File: src/rtl/fifo_uart_tx_if.sv
// Read-side port of the team's show-ahead synchronous FIFO, as seen by its consumer.
interface fifo_uart_tx_if #(
   parameter int WIDTH = 8
) ();
   logic             fifo_empty;
   logic [WIDTH-1:0] fifo_data;
   logic             fifo_rd_en;

   modport master (
      input  fifo_empty,
      input  fifo_data,
      output fifo_rd_en
   );

   modport slave (
      output fifo_empty,
      output fifo_data,
      input  fifo_rd_en
   );
endinterface

File: src/rtl/fifo_uart_tx.sv
// Pops words from a show-ahead FIFO and serialises each as a UART frame:
// start bit, LSB-first data, optional parity, then 1 or 2 stop bits.
module fifo_uart_tx #(
   parameter int WIDTH        = 8,
   parameter int CLKS_PER_BIT = 16,
   parameter int PARITY       = 0,
   parameter int STOP_BITS    = 1
) (
   input  logic                  clk,
   input  logic                  reset,
   input  logic                  en,
   fifo_uart_tx_if.master        fifo,
   output logic                  tx,
   output logic                  busy,
   output logic                  tx_done
);

   localparam int   BAUD_W = (CLKS_PER_BIT > 1) ? $clog2(CLKS_PER_BIT) : 1;
   localparam int   BIT_W  = $clog2(WIDTH + 1);
   localparam logic ODD    = (PARITY == 2);

   typedef enum logic [2:0] {
      S_IDLE,
      S_START,
      S_DATA,
      S_PARITY,
      S_STOP
   } state_t;

   state_t             state, state_next;
   logic [BAUD_W-1:0]  baud_cnt, baud_next;
   logic [BIT_W-1:0]   bit_cnt, bit_next;
   logic [WIDTH-1:0]   shift, shift_next, shifted;
   logic               par_bit, par_next;
   logic               tx_next, done_next, busy_next;
   logic               rd_en;
   logic               bit_end;

   assign bit_end         = (baud_cnt == BAUD_W'(CLKS_PER_BIT - 1));
   assign shifted         = shift >> 1;
   assign busy_next       = (state_next != S_IDLE);
   assign fifo.fifo_rd_en = rd_en;

   always_ff @(posedge clk) begin
      if (reset) begin
         state    <= S_IDLE;
         baud_cnt <= '0;
         bit_cnt  <= '0;
         shift    <= '0;
         par_bit  <= 1'b0;
         tx       <= 1'b1;
         busy     <= 1'b0;
         tx_done  <= 1'b0;
      end else begin
         state    <= state_next;
         baud_cnt <= baud_next;
         bit_cnt  <= bit_next;
         shift    <= shift_next;
         par_bit  <= par_next;
         tx       <= tx_next;
         busy     <= busy_next;
         tx_done  <= done_next;
      end
   end

   // tx is registered, so each branch computes the line level for the next cycle.
   // The stop phase reuses bit_cnt to count stop bits.
   always_comb begin
      state_next = state;
      baud_next  = baud_cnt;
      bit_next   = bit_cnt;
      shift_next = shift;
      par_next   = par_bit;
      tx_next    = tx;
      done_next  = 1'b0;
      rd_en      = 1'b0;

      if (state != S_IDLE) begin
         baud_next = bit_end ? '0 : baud_cnt + BAUD_W'(1);
      end

      case (state)
         S_IDLE: begin
            rd_en   = en & ~fifo.fifo_empty & ~reset;
            tx_next = 1'b1;
            if (rd_en) begin
               shift_next = fifo.fifo_data;
               par_next   = (^fifo.fifo_data) ^ ODD;
               tx_next    = 1'b0;
               baud_next  = '0;
               bit_next   = '0;
               state_next = S_START;
            end
         end
         S_START: begin
            if (bit_end) begin
               tx_next    = shift[0];
               bit_next   = '0;
               state_next = S_DATA;
            end
         end
         S_DATA: begin
            if (bit_end) begin
               if (bit_cnt == BIT_W'(WIDTH - 1)) begin
                  bit_next = '0;
                  if (PARITY != 0) begin
                     tx_next    = par_bit;
                     state_next = S_PARITY;
                  end else begin
                     tx_next    = 1'b1;
                     state_next = S_STOP;
                  end
               end else begin
                  bit_next   = bit_cnt + BIT_W'(1);
                  shift_next = shifted;
                  tx_next    = shifted[0];
               end
            end
         end
         S_PARITY: begin
            if (bit_end) begin
               tx_next    = 1'b1;
               bit_next   = '0;
               state_next = S_STOP;
            end
         end
         S_STOP: begin
            if (bit_end) begin
               if (bit_cnt == BIT_W'(STOP_BITS - 1)) begin
                  bit_next   = '0;
                  done_next  = 1'b1;
                  state_next = S_IDLE;
               end else begin
                  bit_next = bit_cnt + BIT_W'(1);
               end
            end
         end
         default: begin
            tx_next    = 1'b1;
            state_next = S_IDLE;
         end
      endcase
   end

endmodule

File: src/flat_wrapper.sv
// flat-port wrapper written by rule: the top's interface ports become plain ports
module fifo_uart_tx_flat 
#(
   parameter int WIDTH        = 8,
   parameter int CLKS_PER_BIT = 16,
   parameter int PARITY       = 0,
   parameter int STOP_BITS    = 1
)
  (clk, reset, en, tx, busy, tx_done, fifo_fifo_empty, fifo_fifo_data, fifo_fifo_rd_en);
  fifo_uart_tx_if #(.WIDTH(WIDTH)) fifo_i ();
  input  logic clk;
  input  logic reset;
  input  logic en;
  output logic tx;
  output logic busy;
  output logic tx_done;
  input wire logic [$bits(fifo_i.fifo_empty)-1:0] fifo_fifo_empty;
  input wire logic [$bits(fifo_i.fifo_data)-1:0] fifo_fifo_data;
  output wire logic [$bits(fifo_i.fifo_rd_en)-1:0] fifo_fifo_rd_en;
  assign fifo_i.fifo_empty = fifo_fifo_empty;
  assign fifo_i.fifo_data = fifo_fifo_data;
  assign fifo_fifo_rd_en = fifo_i.fifo_rd_en;
  fifo_uart_tx #(.WIDTH(WIDTH), .CLKS_PER_BIT(CLKS_PER_BIT), .PARITY(PARITY), .STOP_BITS(STOP_BITS)) u_core (.clk(clk), .reset(reset), .en(en), .fifo(fifo_i), .tx(tx), .busy(busy), .tx_done(tx_done));
endmodule
File: config.mk
export PLATFORM = asap7
export DESIGN_NAME = fifo_uart_tx_flat
export DESIGN_NICKNAME = d
export VERILOG_FILES = /design/src/rtl/fifo_uart_tx_if.sv /design/src/rtl/fifo_uart_tx.sv /design/src/flat_wrapper.sv
export SDC_FILE = /design/constraint.sdc
export NUM_CORES = 1
export LEC_CHECK = 0
export BUFFER_PORTS_ARGS = -buffer_cell BUFx2_ASAP7_75t_R
export CAP_MARGIN = 40
export CORE_ASPECT_RATIO = 0.7
export CORE_MARGIN = 3
export CORE_UTILIZATION = 60
export CORNER = BC
export CTS_CLUSTER_SIZE = 40
export DETAILED_ROUTE_END_ITERATION = 8
export GPL_TIMING_DRIVEN = 0
export PLACE_DENSITY = 0.83
export RECOVER_POWER = 25
export SLEW_MARGIN = 5
export SYNTH_ARGS = -nofsm -noshare
export SYNTH_HDL_FRONTEND = slang
export SYNTH_SLANG_ARGS = --single-unit
File: constraint.sdc
# times in ps, capacitances in fF
create_clock -name clk -period 340 [get_ports clk]
set_input_delay 68 -clock clk [delete_from_list [all_inputs] [get_ports clk]]
set_output_delay 68 -clock clk [all_outputs]
set_load 0.5 [all_outputs]
==> results.toml, run 1 <==
[outcome]
status = "finished clean"

[floorplanning]
rows = 16
die_x_microns = 12.55
coreArea_sq_um = 27.99
die_h_microns = 10.59
die-area_sq_um = 132.8
initial_core_util = 0.6437
io_pins = 16

[clock_tree]
postCtsSetupBuffers = 0
cts_made_buffers = 3
ctsHoldBuffers = 0
cts_resized = 0
clk_pin_slew_ps = 31
htreeDepth = 1
clock_latency_ps = 37
clock_path_buffers = 2
root_buffer = "BUFx2"
clock_sinks = 22
cts_tree = "built"

[worst_setup_path]
r2r.worst_path.cells = 8
worst-endpoint-required_ps = 272
critPathKind = "reg2out"
startpoint_type = "flip-flop"
path_max_fanout = 10
regToRegStartpoint = "u_core.baud_cnt[0]"
r2r_setup_slack_ps = 120
crit_path_end_kind = "output port"
cp.arrival_ps = 194
reg2reg_to = "u_core.shift[6]"

[synth]
yosys.area.top_type = "DFFHQNx1"
syn_avg_cell_area_sq_um = 0.1201
yosys-top-cells-count = "DFFHQNx1 (22), INVx1 (19), AO21x1 (18)"
seq_area_frac_synth = 0.3560
synth_nets = 162
synth.distinct_cells = 28
synth_area_leaders = "DFFHQNx1 (36%), AO21x1 (8.7%), NAND2x1 (7.8%), NOR2x1 (5.8%), OA211x2 (5.2%)"
synth_area_sq_um = 18.02
synthFlopType = "DFFHQNx1"
ys_warn_count = 1
ys_seq_elements = 22
synth_top_cell_area_share = 0.3560
async_flop_share = 0
synth.most_common_cell = "DFFHQNx1"
netlist_instances = 150

[worst_hold_path]
min_from = "fifo_fifo_data[7]"
hp-class = "in2reg"
holdPathEnd = "u_core.shift[7]"
hold-path-cell-count = 2

[detailed_routing]
wl_m4_microns = 34
m2_length_microns = 129
drt_iter0_markers = 47
viasPerCell = 6.620
drt-total-wl_microns = 336
drt_first_pass_iters = 2
wl_m3_microns = 149
drc = 0
wl_per_cell_microns = 1.680
antenna_left = 0
detailroute.via_count = 1324

[grt]
grt_max_degree = 14
track_usage = 0.03080
grt_pass1_wl_microns = 538
grt-ovfl-total = 0
grt_pass1_vias = 1182

[finish]
n_antenna_cell = 0
fillers = 166
fin_nets = 181
area_delta_synth_final_pct = 11.89
layout-drive-gt1-share = 0.2917
seq_area_sq_um = 6.415
multi_input_area_sq_um = 9.521

[pwr]
p_leak_nw = 12.88
p_total_mw = 0.1818
ir_worst_vdd_mv = 2.583
p_per_area_nw_per_um2 = 9016

[sta]
tightest_slew_ps = 38.14
setup_tns_ps = 0
period_minus_slack_ps = 262.4
period_share = 0.7717
finClkSkew_ps = 4.899
maxSlewViolCount = 0
hold_viol = 0
rsz0062_at_grt = "no"
fmax_ghz = 3.811
slew_headroom = 0.8808
finalSetupViolations = 0

[placed_design]
port_buffers = 14
place_congestion = 0.4945
dp_hpwl_microns = 264.9

[flow_run]
maxCapViolations = 0
where the power goes:
| group | total (mW) | leakage (nW) | internal (mW) | switching (mW) |
|---|---|---|---|---|
| Sequential | 0.106 | 3.57 | 0.103 | 0.00335 |
| Combinational | 0.0294 | 9.13 | 0.0156 | 0.0138 |
| Clock | 0.0461 | 0.179 | 0.0138 | 0.0323 |
area by class of cell:
cell class	instances	share of cell area
Sequential cell	22	0.3181
Inverter	19	0.04121
Clock inverter	1	0.003615
Timing Repair Buffer	14	0.05061
Buffer	12	0.05712
Tap cell	32	0.04628
Multi-Input combinational cell	97	0.4722
Clock buffer	3	0.01085
stage by stage:
step | instances | cell area (sq um) | hold WS, ps | setup WS (ps) | utilization
after floorplan | 150 | 18.02 | 44.80 | 121.0 | -
after global placement | 196 | 19.97 | 45.76 | 110.6 | 0.7135
after detailed placement | 196 | 19.97 | 46.64 | 110.7 | 0.7135
after CTS | 200 | 20.27 | 40.49 | 87.40 | 0.7240
after global routing | 200 | 20.16 | 39.09 | 69.29 | 0.7203
final | 200 | 20.16 | 40.16 | 77.63 | 0.7203
kinds of logic after synthesis:
group	Yosys count	share of synthesized area
buf+inv	31	0.1157
compound gates	41	0.2387
xor+xnor	1	0.008900
simple gates	54	0.2735
flops	22	0.3560
fa+ha+maj	1	0.007282
metal layers:
metal,track usage,vias up,part of all wire
M7,0,-,0
M2,0.06407,699,0.38
M1,-,542,-
M3,0.05235,70,0.44
M6,0,0,0
M4,0.01832,13,0.10
M5,0.01666,0,0.068
sequential cells by signal (all words and copies together), names as in the netlist:
signal	flops
u_core.baud_cnt	4
u_core.bit_cnt	4
u_core.busy	1
u_core.shift	8
u_core.state	3
u_core.tx	1
u_core.tx_done	1
worst max-delay path by stage:
stage / slack [ps] / cells after the start / startpoint / to
finish: 78 / 6 / u_core.state[2] / fifo_fifo_rd_en
global route: 69 / 6 / u_core.state[2] / fifo_fifo_rd_en
CTS: 87 / 6 / u_core.state[0] / fifo_fifo_rd_en
detailed placement: 111 / 4 / reset / fifo_fifo_rd_en
global placement: 111 / 4 / reset / fifo_fifo_rd_en
floorplan: 121 / 7 / reset / u_core.shift[5]
cells in the final DEF, fill, tap and decap left out, drive strengths merged:
master / n
AND2: 2
AND3: 7
AND4: 2
AND5: 1
AO21: 18
AO221: 2
AO32: 1
AOI21: 5
AOI211: 1
BUF: 29
DFFHQN: 22
INV: 20
MAJ: 1
NAND2: 16
NOR2: 12
NOR3: 1
OA21: 5
OA211: 8
OAI21: 1
OR2: 1
OR3: 9
OR4: 2
OR5: 1
XNOR2: 1
worst max-delay path: stages, from the launching register on:
cell and delay, ps:
DFFHQNx1 39, BUFx2 24, AND3x1 21, BUFx2 23
INVx1 14, NOR2x1 16, BUFx2 17
No activity file was read; power rests on OpenSTA's default activity.
==> run 2, diff against run 1 <==
Settings changed: ABC_AREA set to 1, CORE_UTILIZATION 60 to 59, PLACE_DENSITY 0.83 to 0.81.
Clock period 340 ps to 260 ps, I/O delays scaled along.
==> run 2 against run 1 <==
Compared with the run above:
- non-clock buffer count is 5 lower
- cell count rose by 21%
- first-iteration DRC count down 36%
- sequential share of layout area decreased by 6.5 points
- sequential cell count stayed put
- global-route usage increased by 0.44 points
- worst setup slack got worse by 41 ps
- critical path type unchanged
==> results.toml, run 2 <==
[outcome]
status = "finished clean"

[synth]
synth_top_cell_area_share = 0.2787
ys_warn_count = 1
yosys.area.top_type = "DFFHQNx1"
synth.distinct_cells = 21
netlist_instances = 188
synth_area_leaders = "DFFHQNx1 (28%), OAI21x1 (14%), AOI21x1 (9.6%), NAND2x1 (9.5%), NAND3x1 (9.1%)"
syn_avg_cell_area_sq_um = 0.1225
async_flop_share = 0
synthFlopType = "DFFHQNx1"
synth_area_sq_um = 23.02
ys_seq_elements = 22
yosys-top-cells-count = "INVx1 (27), OAI21x1 (27), NAND2x1 (25)"
seq_area_frac_synth = 0.2787
synth_nets = 200

[placed_design]
port_buffers = 14
place_congestion = 0.5518
placed_area_sq_um = 25.09
dp_hpwl_microns = 322.9
dp.cells = 238

[grt]
track_usage = 0.03523
grt_max_degree = 14
grt_pass1_vias = 1512
grt-ovfl-total = 0
grt_pass1_wl_microns = 701

[sta]
finalSetupViolations = 0
hold_viol = 0
period_share = 0.8607
setup_tns_ps = 0
rsz0062_at_grt = "no"
period_minus_slack_ps = 223.8
slew_headroom = 0.8308
maxSlewViolCount = 0
finClkSkew_ps = 3.918
fmax_ghz = 4.469
tightest_slew_ps = 54.16

[worst_setup_path]
path_max_fanout = 6
cp.arrival_ps = 172
startpoint_type = "flip-flop"
critPathKind = "reg2out"
worst-endpoint-required_ps = 208
crit_path_end_kind = "output port"

[floorplanning]
initial_core_util = 0.6403
coreArea_sq_um = 35.95
rows = 18
die_x_microns = 13.47
die-area_sq_um = 151.2
die_h_microns = 11.23
io_pins = 16

[finish]
final_cell_area_sq_um = 25.38
fin_nets = 219
n_antenna_cell = 0
largest-register = "u_core.shift"
final_cell_mix = "INVx1 (27), OAI21x1 (27), NAND2x1 (25)"
fillers = 192
area_delta_synth_final_pct = 10.26
final_util = 0.7060
largest_reg_flops = 8
layout-drive-gt1-share = 0.2087
largestRegisters = "u_core.shift: 8 flops, u_core.baud_cnt: 4 flops, u_core.bit_cnt: 4 flops"
finalNonFillerCells = 242

[detailed_routing]
wl_per_cell_microns = 1.682
detailroute.via_count = 1566
antenna_left = 0
drt_first_pass_iters = 2
drt_iter0_markers = 30
drt-total-wl_microns = 407
viasPerCell = 6.471
drc = 0

[worst_hold_path]
hp-class = "in2reg"

[clock_tree]
cts_made_buffers = 3
cts_tree = "built"
ctsHoldBuffers = 0
htreeDepth = 1
clock_path_buffers = 2
clock_sinks = 22
postCtsSetupBuffers = 0
root_buffer = "BUFx2"
cts_resized = 0
clk_pin_slew_ps = 32
clock_latency_ps = 38

[pwr]
p_per_area_nw_per_um2 = 9768
ir_worst_vdd_mv = 3.196
p_leak_nw = 15.78

[flow_run]
maxCapViolations = 0
==> run 2: final timing paths <==
check / end / cells past startpoint / slack [ps] / from
worst max-delay path: fifo_fifo_rd_en / 4 / 36 / u_core.state[0]
worst min-delay path: u_core.shift[1] / 2 / 20 / reset
worst max register to register: u_core.bit_cnt[1] / 6 / 63 / u_core.baud_cnt[0]
worst min register to register: u_core.shift[0] / 3 / 46 / u_core.shift[0]
==> run 2: cell type report <==
cell class,count,area [sq um],share of cell area
sequential,22,6.415,0.2527
multi-input combinational,128,14.20,0.5594
timing repair buffer,14,1.021,0.04021
clock inverter,1,0.07290,0.002872
buffer,7,0.8748,0.03446
tap,36,1.050,0.04136
inverter,31,1.531,0.06031
clock buffer,3,0.2187,0.008616
==> run 2: logic make-up (layout without fill, tap and decap cells) <==
logic type | count (synthesis) | in the layout | synth area share
flops | 22 | 22 | 0.2787
xor+xnor | 1 | 1 | 0.006966
simple gates | 69 | 69 | 0.3281
compound gates | 58 | 58 | 0.2818
buf+inv | 38 | 56 | 0.1045
==> run 2: report_power, final <==
group	switching (mW)	total, mW	leakage [nW]	internal (mW)
Clock	0.0444	0.0624	0.179	0.0181
Combinational	0.0316	0.0493	12.0	0.0177
Sequential	0.00354	0.136	3.58	0.133
Total	0.0795	0.248	15.8	0.168
==> run 2: per-stage QoR <==
step           hold slack [ps]  power (mW)  setup WS, ps
2_1_floorplan            42.68      0.1813         75.75
3_3_place_gp             44.38      0.1897         63.92
3_5_place_dp             44.54      0.1905         61.86
5_1_grt                  17.31      0.2553         29.34
4_1_cts                  19.52      0.2481         35.78
6_report                 19.80      0.2480         36.22
==> run 2: per-layer routing <==
| layer | part of all wire | GRT usage | vias to the layer above | wire length (microns) |
|---|---|---|---|---|
| M7 | 0 | 0 | - | 0 |
| M6 | 0 | 0 | 0 | 0 |
| M5 | 0.017 | 0.006220 | 0 | 7 |
| M4 | 0.12 | 0.02304 | 10 | 48 |
| M3 | 0.45 | 0.06329 | 66 | 182 |
| M2 | 0.42 | 0.07919 | 848 | 169 |
| M1 | - | - | 642 | - |
==> run 2: critical path: stages, from the launching register on <==
cell,delay (ps)
DFFHQNx1,60
AND3x1,34
NAND2x1,13
INVx1,12
BUFx2,15
==> run 3, diff against run 2 <==
Settings changed: CORE_UTILIZATION 59 to 60, CTS_BUF_LIST set to BUFx4_ASAP7_75t_R BUFx8_ASAP7_75t_R, PLACE_DENSITY 0.81 to 0.82.
==> run 3 against run 2 <==
Compared with the run above:
- non-clock buffer count unchanged
- clock skew down 1.7 ps
- final area up 0.75%
- worst setup slack better by 0.38 ps
- combinational power down 0.8%
- first-iteration DRC count down 17%
- critical endpoint unchanged
- highest routed layer unchanged
==> results.toml, run 3 (synthesis results as in run 2) <==
[clock_tree]
cts_tree = "built"
clk_pin_slew_ps = 19
clock_sinks = 22
cts_made_buffers = 3
postCtsSetupBuffers = 0
htreeDepth = 1
clock_latency_ps = 40
cts_resized = 0
ctsHoldBuffers = 0
root_buffer = "BUFx4"
clock_path_buffers = 2

[placed_design]
dp.cells = 238
port_buffers = 14
placed_area_sq_um = 25.09
dp_hpwl_microns = 318.6
place_congestion = 0.5507

[floorplanning]
rows = 18
die-area_sq_um = 149.9
initial_core_util = 0.6450
io_pins = 16
coreArea_sq_um = 35.69
die_h_microns = 11.18
die_x_microns = 13.40

[pwr]
switchingPower_mw = 0.07673
switching_share = 0.2818
internal_power_mw = 0.1955
p_per_area_nw_per_um2 = 10650
clockPowerShare = 0.320
p_leak_nw = 15.98
power_frac_seq = 0.500
p_total_mw = 0.2723
ir_worst_vdd_mv = 3.496
p_comb_frac = 0.180

[finish]
layout-drive-gt1-share = 0.2087
largest_reg_flops = 8
n_antenna_cell = 0
largestRegisters = "u_core.shift: 8 flops, u_core.baud_cnt: 4 flops, u_core.bit_cnt: 4 flops"
final_cell_area_sq_um = 25.57
largest-register = "u_core.shift"
final_cell_mix = "INVx1 (27), OAI21x1 (27), NAND2x1 (25)"
area_delta_synth_final_pct = 11.08
finalNonFillerCells = 242
fin_nets = 219

[detailed_routing]
drt-total-wl_microns = 392
detailroute.via_count = 1554
drc = 0
drt_iter0_markers = 25
drt_first_pass_iters = 2
antenna_left = 0
viasPerCell = 6.421
wl_per_cell_microns = 1.620

[sta]
worst_hold_slack_ps = 17.57
setup_tns_ps = 0
period_minus_slack_ps = 223.4
finClkSkew_ps = 2.246
hold_viol = 0
rsz0062_at_grt = "no"
fmax_ghz = 4.476
maxSlewViolCount = 0
period_share = 0.8592
finalSetupViolations = 0
slew_headroom = 0.8245
tightest_slew_ps = 56.17

[flow_run]
maxCapViolations = 0

[worst_hold_path]
hp-class = "in2reg"

[worst_setup_path]
startpoint_type = "flip-flop"
path_max_fanout = 6
cp.arrival_ps = 171
crit_path_end_kind = "output port"
worst-endpoint-required_ps = 208
critPathKind = "reg2out"

[grt]
grt_pass1_vias = 1517
grt_pass1_wl_microns = 676
grt-ovfl-total = 0
grt_max_degree = 13
track_usage = 0.03373

[outcome]
status = "finished clean"
## run 3: changes by cell type in the layout (fill, tap and decap cells not counted)
cell,before,now
BUFx8,0,1
INVx3,2,1
BUFx2,19,16
BUFx4,0,3
## run 3: worst max-delay path, stage by stage, from the launching register on
cell	delay (ps)
DFFHQNx1	57
AND3x1	34
NAND2x1	12
INVx1	12
BUFx2	15
## run 3: layout make-up
class | count | area [sq um]
flip-flops and latches | 22 | 6.415
repair buffers | 14 | 1.021
fillers | 205 | 10.12
clock buffers | 4 | 0.4811
plain buffers | 7 | 0.8748
inverters | 31 | 1.531
well taps | 36 | 1.050
multi-input cells | 128 | 14.20
## run 3: per-layer routing
layer / global-route usage / wire length [microns] / part of all wire / up-vias
M1: - / - / - / 642
M2: 0.07533 / 162 / 0.41 / 840
M3: 0.05843 / 172 / 0.44 / 62
M4: 0.02317 / 47 / 0.12 / 10
M5: 0.007919 / 10 / 0.026 / 0
M6: 0 / 0 / 0 / 0
M7: 0 / 0 / 0 / -
## run 3: per-stage QoR
| stage | setup WS, ps | util |
|---|---|---|
| finish | 36.61 | 0.7165 |
| global route | 28.53 | 0.7165 |
| CTS | 36.65 | 0.7165 |
| detailed placement | 62.11 | 0.7030 |
| global placement | 64.03 | 0.7030 |
| floorplan | 75.75 | - |
## run 3: final timing paths
kind,startpoint,to,slack [ps],depth (start not counted)
max,u_core.state[0],fifo_fifo_rd_en,37,4
min,reset,u_core.shift[0],18,2
max reg2reg,u_core.baud_cnt[0],u_core.bit_cnt[2],66,6
min reg2reg,u_core.shift[0],u_core.shift[0],45,3
## run 3: power groups by stage
stage          combinational, mW  clock [mW]  sequential (mW)
3_3_place_gp              0.0485           0            0.141
2_1_floorplan             0.0404           0            0.141
4_1_cts                   0.0492      0.0878            0.136
5_1_grt                   0.0515      0.0918            0.136
6_report                  0.0489      0.0872            0.136
3_5_place_dp              0.0490           0            0.141
